## src/rtl/pc_sequencer.sv

```systemverilog
// Fetch-stage program-counter sequencer: owns the PC, selects base / PC+1 / LUT branch target,
// and runs one program per Start/Done handshake while counting the RUN cycles of each run.
module pc_sequencer #(
  parameter int              PC_W       = 10,
  parameter int              CNT_W      = 16,
  parameter logic [PC_W-1:0] PROG0_BASE = 10'd0,
  parameter logic [PC_W-1:0] PROG1_BASE = 10'd0,
  parameter logic [PC_W-1:0] PROG2_BASE = 10'd0
) (
  input  logic             Clk,
  input  logic             Reset,
  input  logic             Start,
  input  logic [1:0]       ProgSel,
  input  logic             Halt,
  input  logic             Stall,
  input  logic             BranchEn,
  input  logic             BranchCond,
  input  logic [PC_W-1:0]  LutTarget,
  output logic [PC_W-1:0]  PC,
  output logic             Running,
  output logic             Done,
  output logic [CNT_W-1:0] CycleCount
);

  typedef enum logic [1:0] {
    ST_IDLE = 2'd0,
    ST_RUN  = 2'd1,
    ST_DONE = 2'd2
  } state_t;

  localparam logic [PC_W-1:0]  PC_ONE  = {{(PC_W-1){1'b0}}, 1'b1};
  localparam logic [CNT_W-1:0] CNT_ONE = {{(CNT_W-1){1'b0}}, 1'b1};

  state_t           state_r;
  state_t           state_s;
  logic [PC_W-1:0]  pc_s;
  logic [PC_W-1:0]  base_s;
  logic [CNT_W-1:0] cnt_s;
  logic             start_ok_s;

  // Program base lookup; ProgSel=3 never reaches the PC because start_ok_s gates it.
  always_comb begin
    base_s     = PC;
    start_ok_s = Start & (ProgSel != 2'd3);
    case (ProgSel)
      2'd0:    base_s = PROG0_BASE;
      2'd1:    base_s = PROG1_BASE;
      2'd2:    base_s = PROG2_BASE;
      default: base_s = PC;
    endcase
  end

  // Next-state, next-PC and cycle-count selection.
  always_comb begin
    state_s = state_r;
    pc_s    = PC;
    cnt_s   = CycleCount;
    case (state_r)
      ST_IDLE, ST_DONE: begin
        if (start_ok_s) begin
          state_s = ST_RUN;
          pc_s    = base_s;
          cnt_s   = {CNT_W{1'b0}};
        end else begin
          state_s = state_r;
        end
      end
      ST_RUN: begin
        if (CycleCount == {CNT_W{1'b1}}) begin
          cnt_s = CycleCount;
        end else begin
          cnt_s = CycleCount + CNT_ONE;
        end
        // Halt outranks Stall, which outranks a taken branch; LutTarget only muxed in when taken.
        if (Halt) begin
          state_s = ST_DONE;
        end else if (Stall) begin
          pc_s = PC;
        end else if (BranchEn && BranchCond) begin
          pc_s = LutTarget;
        end else begin
          pc_s = PC + PC_ONE;
        end
      end
      default: begin
        state_s = ST_IDLE;
        pc_s    = {PC_W{1'b0}};
        cnt_s   = {CNT_W{1'b0}};
      end
    endcase
  end

  // State, PC, counter and registered status decodes.
  always_ff @(posedge Clk or negedge Reset) begin
    if (!Reset) begin
      state_r    <= ST_IDLE;
      PC         <= {PC_W{1'b0}};
      CycleCount <= {CNT_W{1'b0}};
      Running    <= 1'b0;
      Done       <= 1'b0;
    end else begin
      state_r    <= state_s;
      PC         <= pc_s;
      CycleCount <= cnt_s;
      Running    <= (state_s == ST_RUN);
      Done       <= (state_s == ST_DONE);
    end
  end

endmodule

```

## config.mk

```make
export PLATFORM = asap7
export DESIGN_NAME = pc_sequencer
export DESIGN_NICKNAME = d
export VERILOG_FILES = /design/src/rtl/pc_sequencer.sv
export SDC_FILE = /design/constraint.sdc
export NUM_CORES = 1
export LEC_CHECK = 0
export BUFFER_PORTS_ARGS = -buffer_cell BUFx2_ASAP7_75t_R
export CAP_MARGIN = 20
export CORE_MARGIN = 1
export CORE_UTILIZATION = 59
export CORNER = WC
export DETAILED_ROUTE_END_ITERATION = 6
export GPL_ROUTABILITY_DRIVEN = 0
export PLACE_DENSITY = 0.87
export SYNTH_ARGS = -nofsm -noshare
export SYNTH_HDL_FRONTEND = slang
export SYNTH_SLANG_ARGS = --single-unit
```

## constraint.sdc

```tcl
# times in ps, capacitances in fF
create_clock -name Clk -period 970 [get_ports Clk]
set_input_delay 145.5 -clock Clk [delete_from_list [all_inputs] [get_ports Clk]]
set_output_delay 145.5 -clock Clk [all_outputs]
set_load 3 [all_outputs]
```

==> run summary, run 1 <==
Die area -> 76.3 sq um
Pre-CTS WS -> 437 ps
Hpwl dp -> 399 um
Routed length on M4 -> 66 um
Final period util -> 55.5%
RSZ-0062 raised after global routing -> no
Share of post-route cells with drive strength above 1 -> 28.9%
Clk pin slew, worst setup/hold paths -> 70 ps
Die Wd -> 8.74 um
M3 routed WL -> 256 um
Final worst slack -> 431 ps
DR iter-0 viols -> 47
Synthesized netlist cell count -> 208
Final Skew -> 8.05 ps
CTS max path bufs -> 2
Share of synthesized registers carrying an async set or reset -> 100%
# diodes -> 0
Status -> finished clean
CP Capture Type -> flop
Drt wl/cell -> 1.68 um
Post-synth cell types -> 26
Post-CTS Resized -> 0
Syn_area_per_cell -> 0.129 sq um
Final ANT Viol Nets -> 0
Register area share after synthesis -> 39.7%
Final hold vios -> 0
PnR Total Power -> 0.0000979 W
Highest Clock Rate -> 1860 MHz
Critical path, cell by cell -> OR5x1, OR5x1, OR3x1, OR3x1, OAI21x1
Final wirelength -> 529 um
Top post-synthesis cells by count -> 32 x INVx1, 28 x DFFASRHQNx1, 22 x AO21x1, 14 x AO32x1, 13 x BUFx2
CP Class -> flop to flop
Crit-path leading delay family -> simple AND/OR/NAND/NOR gates
Vias per cell -> 6.98
Seq cells post-synth -> 28
CP max-delay cell -> DFFASRHQNx1
Crit-path max cell delay -> 142 ps
Worst-Skew Late Latency -> 76 ps
Post-synth top area cell -> DFFASRHQNx1
Worst hold slack -> 89.2 ps
CTS H-tree depth -> 1
Hold Crit Class -> input pin to flop
CTS Sinks -> 28
Post-Syn Area -> 26.8 sq um
Detailed-route via count -> 2192
CP Launch Type -> flop
Post-synth top flop -> DFFASRHQNx1
Slew @ Worst Pin -> 191 ps
Min Tclk post-route -> 539 ps
M2 WL -> 181 um
Dpl cells -> 311
Max-Cap Viols -> 0
TritonCTS clock tree -> done
Cts bufs inserted -> 3
Port Buf Inserts -> 46
Core area -> 43.4 sq um
Final Max Tran Viols -> 0
R2r setup slk -> 431 ps
Leak pwr -> 318 nW
Ports -> 47
Count of endpoints failing setup in the final report -> 0
Row count -> 24
GR Overflow Total -> 0
Setup TNS -> 0 ps
Slew HR -> 40.5%
Initial Utilization -> 61.7%
Global-route wire length before repair -> 885 um
CP arrival -> 593 ps
Area Growth Syn to Fin -> 17.2%
Synth top area share -> 39.7%
Final-stage net count -> 287
VDD IR-drop max -> 0.966 mV
Buf/Inv on CP -> 0
Hold_buf cts -> 0
Post-CTS setup buffer count -> 0
Required time worst endpoint -> 1025 ps
Pre-antenna DRT Iters -> 4
Die height -> 8.74 um
Dominant cell by count in the synthesized netlist -> INVx1
Root buf cell -> BUFx2
Vias in the first global route -> 2061
Layout Cells excl Fill -> 314
Crit path max fanout -> 9
Power Dens Cells -> 3120 nW/um^2
Ys Warns -> 1
DRC viols -> 0
Tot GR Track Use -> 8.73%
Pin count of the biggest net entering global routing -> 29
Synth top area cells -> DFFASRHQNx1 40%, AO21x1 7.2%, AO32x1 6.1%
-- final timing paths --
| kind | start | end | cells past startpoint |
|---|---|---|---|
| setup / recovery | CycleCount[2] | CycleCount[13] | 5 |
| hold / removal | Halt | Done | 2 |
| setup reg to reg | CycleCount[2] | CycleCount[13] | 5 |
| hold reg to reg | CycleCount[4] | CycleCount[4] | 1 |
| max in group asynchronous | Reset | CycleCount[7] | 1 |
| min in group asynchronous | Reset | PC[2] | 1 |
-- placed cells by master, fill, tap and decap left out, drive strengths merged --
cell and instances:
OAI21 9, TIEHI 28, AO22 1, OR5 6, AO32 14, AND3 5, OR2 7, AND2 3
NOR3 3, NAND2 9, AOI22 1, NOR2 8, DFFASRHQN 28, OR4 7, AO21 22, AND4 5
AOI21 6, OA21 11, BUF 49, OA211 3, OR3 9, INV 32
-- worst reg2reg max path, stage by stage (launching register included) --
cell and delay, ps:
DFFASRHQNx1 142, OR5x1 114, OR5x1 129, OR3x1 65
OR3x1 53, OAI21x1 15
-- stage by stage --
| stage | utilization (%) | instance area (sq um) |
|---|---|---|
| detailed placement | 71.8 | 31.1 |
| finish | 72.3 | 31.4 |
| CTS | 72.3 | 31.4 |
| global placement | 71.8 | 31.1 |
| floorplan | - | 27.9 |
| global route | 72.3 | 31.4 |
-- sequential cells by signal, indices dropped and copies added, names as in the netlist --
signal	flops
Running	1
CycleCount	16
PC	10
Done	1
-- power by group --
part           internal, W  switching, W   total, W
clock network   0.00000252    0.00000756  0.0000101
registers        0.0000252    0.00000535  0.0000306
logic            0.0000228     0.0000342  0.0000572
-- cell type report --
type	count	area (sq um)
Tie cell	28	1.22
Sequential cell	28	10.6
Tap cell	48	1.40
Fill cell	257	12.0
Inverter	32	1.40
Multi-Input combinational cell	129	13.2
Clock buffer	3	0.219
Timing Repair Buffer	46	3.35
-- kinds of logic after synthesis --
family,share of synthesized area [%]
buffers and inverters,11.1
DFF,39.7
AOI/OAI and AO/OA,26.4
other,0.163
and+or+nand+nor,22.8
-- layer usage --
layer	vias to the layer above	track usage, %	share of wire [%]
M1	820	-	-
M2	1153	19.8	34
M3	187	17.2	48
M4	32	2.36	12
M5	0	3.25	4.5
M6	0	0	0
M7	-	0	0
No activity file was read; power rests on OpenSTA's default activity.
==> run 2, diff against run 1 <==
--- a/config.mk
+++ b/config.mk
@@ -8,11 +8,11 @@
 export BUFFER_PORTS_ARGS = -buffer_cell BUFx2_ASAP7_75t_R
 export CAP_MARGIN = 20
 export CORE_MARGIN = 1
-export CORE_UTILIZATION = 59
+export CORE_UTILIZATION = 49
 export CORNER = WC
 export DETAILED_ROUTE_END_ITERATION = 6
 export GPL_ROUTABILITY_DRIVEN = 0
-export PLACE_DENSITY = 0.87
+export PLACE_DENSITY = 0.77
 export SYNTH_ARGS = -nofsm -noshare
 export SYNTH_HDL_FRONTEND = slang
 export SYNTH_SLANG_ARGS = --single-unit
==> constraint.sdc (replaced) <==
# times in ps, capacitances in fF
create_clock -name Clk -period 455 [get_ports Clk]
set_input_delay 68.25 -clock Clk [delete_from_list [all_inputs] [get_ports Clk]]
set_output_delay 68.25 -clock Clk [all_outputs]
set_load 3 [all_outputs]
==> run 2 against run 1 <==
Compared with the run above: worst setup slack got worse by 420 ps; clock-buffer cell count rose by 1; clock skew rose by 1.2 ps; cell area rose by 5.8%; register-to-register slack got worse by 420 ps; global-route usage fell by 0.68 points; critical path type unchanged.
==> run summary, run 2 (synthesis results as in run 1) <==
Status -> finished clean
Max reg flops -> 16 (unchanged)
DR iter-0 viols -> 32 (-32%)
# diodes -> 0 (unchanged)
Crit-path max cell delay -> 106 ps (-36 ps)
CP max-delay cell -> DFFASRHQNx1
CP Capture Type -> flop
Row count -> 27 (+13%)
CP Launch Type -> flop
GR Overflow Total -> 0 (unchanged)
Highest Clock Rate -> 2240 MHz (+21%)
Power Dens Cells -> 6700 nW/um^2 (+110%)
CTS Sinks -> 28 (unchanged)
Cts bufs inserted -> 3 (unchanged)
R2R Path End -> CycleCount[3]
Max-Cap Viols -> 0 (unchanged)
Post-CTS Resized -> 0 (unchanged)
Largest registers -> CycleCount: 16 flops, PC: 10 flops
Slew @ Worst Pin -> 192 ps (+1.33 ps)
Min Tclk post-route -> 447 ps (-91.6 ps)
Vias in the first global route -> 2101 (+1.9%)
Required time worst endpoint -> 536 ps (-489 ps)
PnR Total Power -> 0.000222 W (+130%)
Worst setup path end -> CycleCount[3]
Final ANT Viol Nets -> 0 (unchanged)
Count of endpoints failing setup in the final report -> 0 (unchanged)
Final-stage net count -> 307 (+7.0%)
Initial Utilization -> 50.0% (-12 points)
Die Wd -> 9.39 um (+7.5%)
Final Max Tran Viols -> 0 (unchanged)
R2r setup slk -> 8 ps (-423 ps)
Root buf cell -> BUFx2
Detailed-route via count -> 2246 (+2.5%)
Post-CTS setup buffer count -> 0 (unchanged)
Hpwl dp -> 446 um (+12%)
Final hold vios -> 0 (unchanged)
Core area -> 53.5 sq um (+23%)
Slew HR -> 40.0% (-0.41 points)
Die height -> 9.39 um (+7.5%)
Port Buf Inserts -> 46 (unchanged)
Pin count of the biggest net entering global routing -> 29 (unchanged)
CP Class -> flop to flop
Vias per cell -> 6.59 (-5.6%)
Most frequent cells in the layout -> 69 x BUFx2, 32 x INVx1, 28 x DFFASRHQNx1, 28 x TIEHIx1, 22 x AO21x1
Hold_buf cts -> 0 (unchanged)
DRC viols -> 0 (unchanged)
Tot GR Track Use -> 8.05% (-0.68 points)
Hold Crit Class -> input pin to asynchronous set/reset pin
CP arrival -> 528 ps (-66 ps)
Crit path max fanout -> 6 (-3)
Area Growth Syn to Fin -> 24.0%
Worst Setup SP -> CycleCount[4]
Top reg by flops -> CycleCount
Die area -> 88.2 sq um (+16%)
Ports -> 47 (unchanged)
Drt wl/cell -> 1.66 um (-1.5%)
DP Area -> 32.8 sq um (+5.2%)
Leak pwr -> 349 nW (+9.7%)
RSZ-0062 raised after global routing -> no
FF-to-FF path depth -> 6 (+1)
CTS max path bufs -> 2 (unchanged)
Share of post-route cells with drive strength above 1 -> 34.5% (+5.5 points)
Clk pin slew, worst setup/hold paths -> 73 ps (+4 ps)
TritonCTS clock tree -> done
CTS H-tree depth -> 1 (unchanged)
VDD IR-drop max -> 2.82 mV (+190%)
Global-route wire length before repair -> 921 um (+4.1%)
Commonest non-fill, non-tap cell in the layout -> BUFx2
Worst-Skew Late Latency -> 78 ps (+2 ps)
Final period util -> 98.2% (+43 points)
Final Skew -> 9.21 ps (+1.16 ps)
Final wirelength -> 566 um (+7.0%)
Post-route design area -> 33.2 sq um (+5.8%)
Reg-to-Reg Start -> CycleCount[4]
Pre-antenna DRT Iters -> 4 (unchanged)
Critical path, cell by cell -> OR5x1, OR5x2, BUFx2, OA21x2, AND3x1, AO21x1
-- run 2: cell types whose count changed in the layout (fill, tap and decap cells not counted) --
cell   before  now
OR5x1       6    5
BUFx8       0    1
BUFx2      49   69
OR5x2       0    1
-- run 2: worst min path at each step --
stage               slack (ps)              to  depth (start not counted)            from
floorplan                   40   CycleCount[0]                          0           Reset
global placement            93  CycleCount[13]                          1  CycleCount[13]
detailed placement          93  CycleCount[13]                          1  CycleCount[13]
CTS                         11            Done                          2            Halt
global route                 7            Done                          2            Halt
finish                      11   CycleCount[9]                          1           Reset
-- run 2: metrics by stage --
| step | setup TNS [ps] | cells | hold slack [ps] | worst slack [ps] | util, % |
|---|---|---|---|---|---|
| 3_3_place_gp | 0 | 337 | 92.8 | 19.1 | 61.2 |
| 5_1_grt | 0 | 341 | 7.13 | 1.73 | 62.0 |
| 3_5_place_dp | 0 | 337 | 92.9 | 9.20 | 61.2 |
| 4_1_cts | 0 | 341 | 10.7 | 4.63 | 62.0 |
| 6_report | 0 | 341 | 10.8 | 7.98 | 62.0 |
| 2_1_floorplan | -41.9 | 235 | 40.0 | -20.1 | - |
-- run 2: worst max-delay path, delay by kind of cell (launching register included) --
kind,cells,cell delay (ps)
simple gates,3,214
flops,1,106
compound gates,2,79
buf+inv,1,50
-- run 2: power by group --
group / internal (W) / leakage (nW) / switching [W] / total [W]
clock: 0.0000112 / 6.13 / 0.0000168 / 0.0000280
combinational: 0.0000543 / 289 / 0.0000791 / 0.000134
sequential: 0.0000536 / 53.4 / 0.00000689 / 0.0000606
total: 0.000119 / 349 / 0.000103 / 0.000222
-- run 2: routing by layer --
metal	part of all wire [%]	vias to the layer above	routed length, um	track usage, %
M7	0	-	0	0
M6	0	0	0	0
M5	3.9	0	22	2.78
M4	11	39	60	1.96
M3	50	154	281	16.5
M2	36	1192	202	17.9
M1	-	861	-	-
-- run 2: area by class of cell --
class | instances | area, sq um
Multi-Input combinational cell | 129 | 13.2
Timing Repair Buffer | 66 | 4.81
Tie cell | 28 | 1.22
Inverter | 32 | 1.40
Tap cell | 54 | 1.57
Clock buffer | 4 | 0.394
Sequential cell | 28 | 10.6
Fill cell | 323 | 20.4
==> run 3, diff against run 2 <==
--- a/config.mk
+++ b/config.mk
@@ -6,7 +6,7 @@
 export NUM_CORES = 1
 export LEC_CHECK = 0
 export BUFFER_PORTS_ARGS = -buffer_cell BUFx2_ASAP7_75t_R
-export CAP_MARGIN = 20
+export CAP_MARGIN = 5
 export CORE_MARGIN = 1
 export CORE_UTILIZATION = 49
 export CORNER = WC
==> constraint.sdc (replaced) <==
# times in ps, capacitances in fF
create_clock -name Clk -period 401 [get_ports Clk]
set_input_delay 60.15 -clock Clk [delete_from_list [all_inputs] [get_ports Clk]]
set_output_delay 60.15 -clock Clk [all_outputs]
set_load 3 [all_outputs]
==> run 3 against run 2 <==
Compared with the run above: the flow now finishes with violations (negative setup slack); core utilization up 3.0 points; cell area grew 4.8%; critical path depth shrank 1; die area unchanged; clock power is 13% higher; sequential share of layout area fell by 1.5 points; register-to-register slack worse by 41 ps; power increased by 17%; wire length rose by 4.2%; combinational power rose by 19%; non-clock buffer count grew 20; critical path type unchanged; largest cell class unchanged; largest power group unchanged; highest routed layer unchanged.
==> run summary, run 3 (synthesis results as in run 1) <==
Most common cell on crit path -> OR3x1
Hold Crit Class -> input pin to asynchronous set/reset pin
Final Skew -> 8.29 ps (-0.919 ps)
Final worst slack -> -33.2 ps (-41.2 ps)
Pre-CTS WS -> -30.5 ps (-39.7 ps)
CTS H-tree depth -> 1 (unchanged)
Pin count of the biggest net entering global routing -> 29 (unchanged)
Min Tclk post-route -> 434 ps (-12.8 ps)
CP Capture Type -> flop
CTS Sinks -> 28 (unchanged)
Die height -> 9.39 um (unchanged)
Pint -> 0.000140 W (+17%)
M2 WL -> 215 um (+6.4%)
Cts bufs inserted -> 3 (unchanged)
Power Dens Cells -> 7450 nW/um^2 (+11%)
Drt wl/cell -> 1.63 um (-1.5%)
Required time worst endpoint -> 460 ps (-76 ps)
# diodes -> 0 (unchanged)
Final Max Tran Viols -> 0 (unchanged)
R2r setup slk -> -33 ps (-41 ps)
Critical path, cell by cell -> OR4x1, OR5x2, OR3x1, OR3x1, OAI21x1
Detailed-route via count -> 2333 (+3.9%)
Setup TNS -> -305 ps (-305 ps)
CP max-delay cell -> OR5x2
Root buf cell -> BUFx2
Hold_buf cts -> 0 (unchanged)
TritonCTS clock tree -> done
Commonest non-fill, non-tap cell in the layout -> BUFx2
Area Growth Syn to Fin -> 29.9%
Crit path max fanout -> 7 (+1)
Final wirelength -> 590 um (+4.2%)
P_sw -> 0.000119 W (+16%)
Core area -> 53.5 sq um (unchanged)
Crit-path max cell delay -> 113 ps (+6 ps)
Status -> finished, violations left
CTS max path bufs -> 2 (unchanged)
Largest registers -> CycleCount: 16 flops, PC: 10 flops
Switching part of the total power -> 45.9% (-0.33 points)
Post-route design area -> 34.8 sq um (+4.8%)
DP Area -> 33.7 sq um (+2.9%)
Slew @ Worst Pin -> 191 ps (-1.28 ps)
Max-Cap Viols -> 0 (unchanged)
Port Buf Inserts -> 46 (unchanged)
Clk pin slew, worst setup/hold paths -> 72 ps (about the same)
Pre-antenna DRT Iters -> 3 (-1)
Most frequent cells in the layout -> 82 x BUFx2, 30 x INVx1, 28 x DFFASRHQNx1, 28 x TIEHIx1, 22 x AO21x1
Share of post-route cells with drive strength above 1 -> 39.4% (+4.9 points)
Global-route wire length before repair -> 943 um (+2.4%)
Failing checks -> negative setup slack
Top reg by flops -> CycleCount
Final hold vios -> 0 (unchanged)
Highest Clock Rate -> 2300 MHz (+3.0%)
Logic pwr share -> 61.4% (+1.2 points)
Vias per cell -> 6.46 (-1.9%)
Hpwl dp -> 460 um (+3.2%)
RSZ-0062 raised after global routing -> yes
Final period util -> 108% (+10 points)
Worst-Skew Late Latency -> 77 ps (about the same)
DRC viols -> 0 (unchanged)
Final-stage net count -> 327 (+6.5%)
CP Launch Type -> flop
CP arrival -> 493 ps (-34 ps)
Leak pwr -> 387 nW (+11%)
CP Class -> flop to flop
DR iter-0 viols -> 48 (+50%)
M3 routed WL -> 282 um (+0.36%)
Worst hold slack -> 2.46 ps (-8.32 ps)
Die Wd -> 9.39 um (unchanged)
Initial Utilization -> 50.0% (unchanged)
Tot GR Track Use -> 8.23% (+0.18 points)
Buf/Inv on CP -> 0 (-1)
VDD IR-drop max -> 2.26 mV (-20%)
Crit-path leading delay family -> simple AND/OR/NAND/NOR gates
Count of endpoints failing setup in the final report -> 14 (+14)
GR Overflow Total -> 0 (unchanged)
Ports -> 47 (unchanged)
Clock network fraction of total power -> 12.2% (-0.4 points)
Row count -> 27 (unchanged)
Slew HR -> 40.4% (+0.40 points)
Final ANT Viol Nets -> 0 (unchanged)
Routed length on M4 -> 63 um (+5.0%)
Max reg flops -> 16 (unchanged)
PnR Total Power -> 0.000259 W (+17%)
Die area -> 88.2 sq um (unchanged)
Sequential share of power -> 26.4% (-0.9 points)
Vias in the first global route -> 2203 (+4.9%)
[run 3: cell types whose count changed in the layout (fill, tap and decap cells not counted)]
| cell | delta |
|---|---|
| BUFx2 | +13 |
| BUFx3 | +7 |
| INVx1 | -2 |
| INVx2 | +2 |
[run 3: layer usage]
layer,vias up,global-route usage [%],share of wire [%]
M1,901,-,-
M2,1237,18.6,36
M3,160,16.2,48
M4,35,2.00,11
M5,0,3.31,4.9
M6,0,0,0
M7,-,0,0
[run 3: cell type report]
cell class,instances,area [sq um]
clock buffers,4,0.394
fillers,327,18.8
inverters,32,1.43
multi-input cells,129,13.2
flip-flops and latches,28,10.6
well taps,54,1.57
tie cells,28,1.22
repair buffers,86,6.37
[run 3: path summary, 6_finish.rpt]
path	from	to	cells past startpoint
worst min-delay path	Reset	CycleCount[5]	1
worst max register to register	CycleCount[5]	CycleCount[13]	5
min in group Clk	Halt	Done	2
worst min register to register	CycleCount[4]	CycleCount[4]	2
worst max-delay path	CycleCount[5]	CycleCount[13]	5
max in group asynchronous	Reset	PC[2]	1
[run 3: power by group through the flow]
stage	combinational (W)	clock (W)	sequential, W
3_3_place_gp	0.000158	0	0.0000696
4_1_cts	0.000159	0.0000322	0.0000683
5_1_grt	0.000166	0.0000337	0.0000691
3_5_place_dp	0.000158	0	0.0000698
6_report	0.000159	0.0000316	0.0000684
2_1_floorplan	0.000127	0	0.0000712
[run 3: timing repair]
action | 4_1_cts | 5_1_grt
endpoints found under the setup margin | 16 | 17
setup buffers | 5 | 2
pin swaps | 6 | 8
resized for setup | 3 | 5
[run 3: stage by stage]
step	util, %	instances
after global placement	63.0	350
after floorplan	-	235
after CTS	64.5	359
final	65.0	361
after detailed placement	63.0	350
after global routing	65.0	361
[run 3: worst register-to-register path: cells and delay by family (launching register included)]
| family | cells | stage delay, ps |
|---|---|---|
| AOI/OAI and AO/OA | 1 | 14 |
| and+or+nand+nor | 4 | 294 |
| DFF | 1 | 109 |
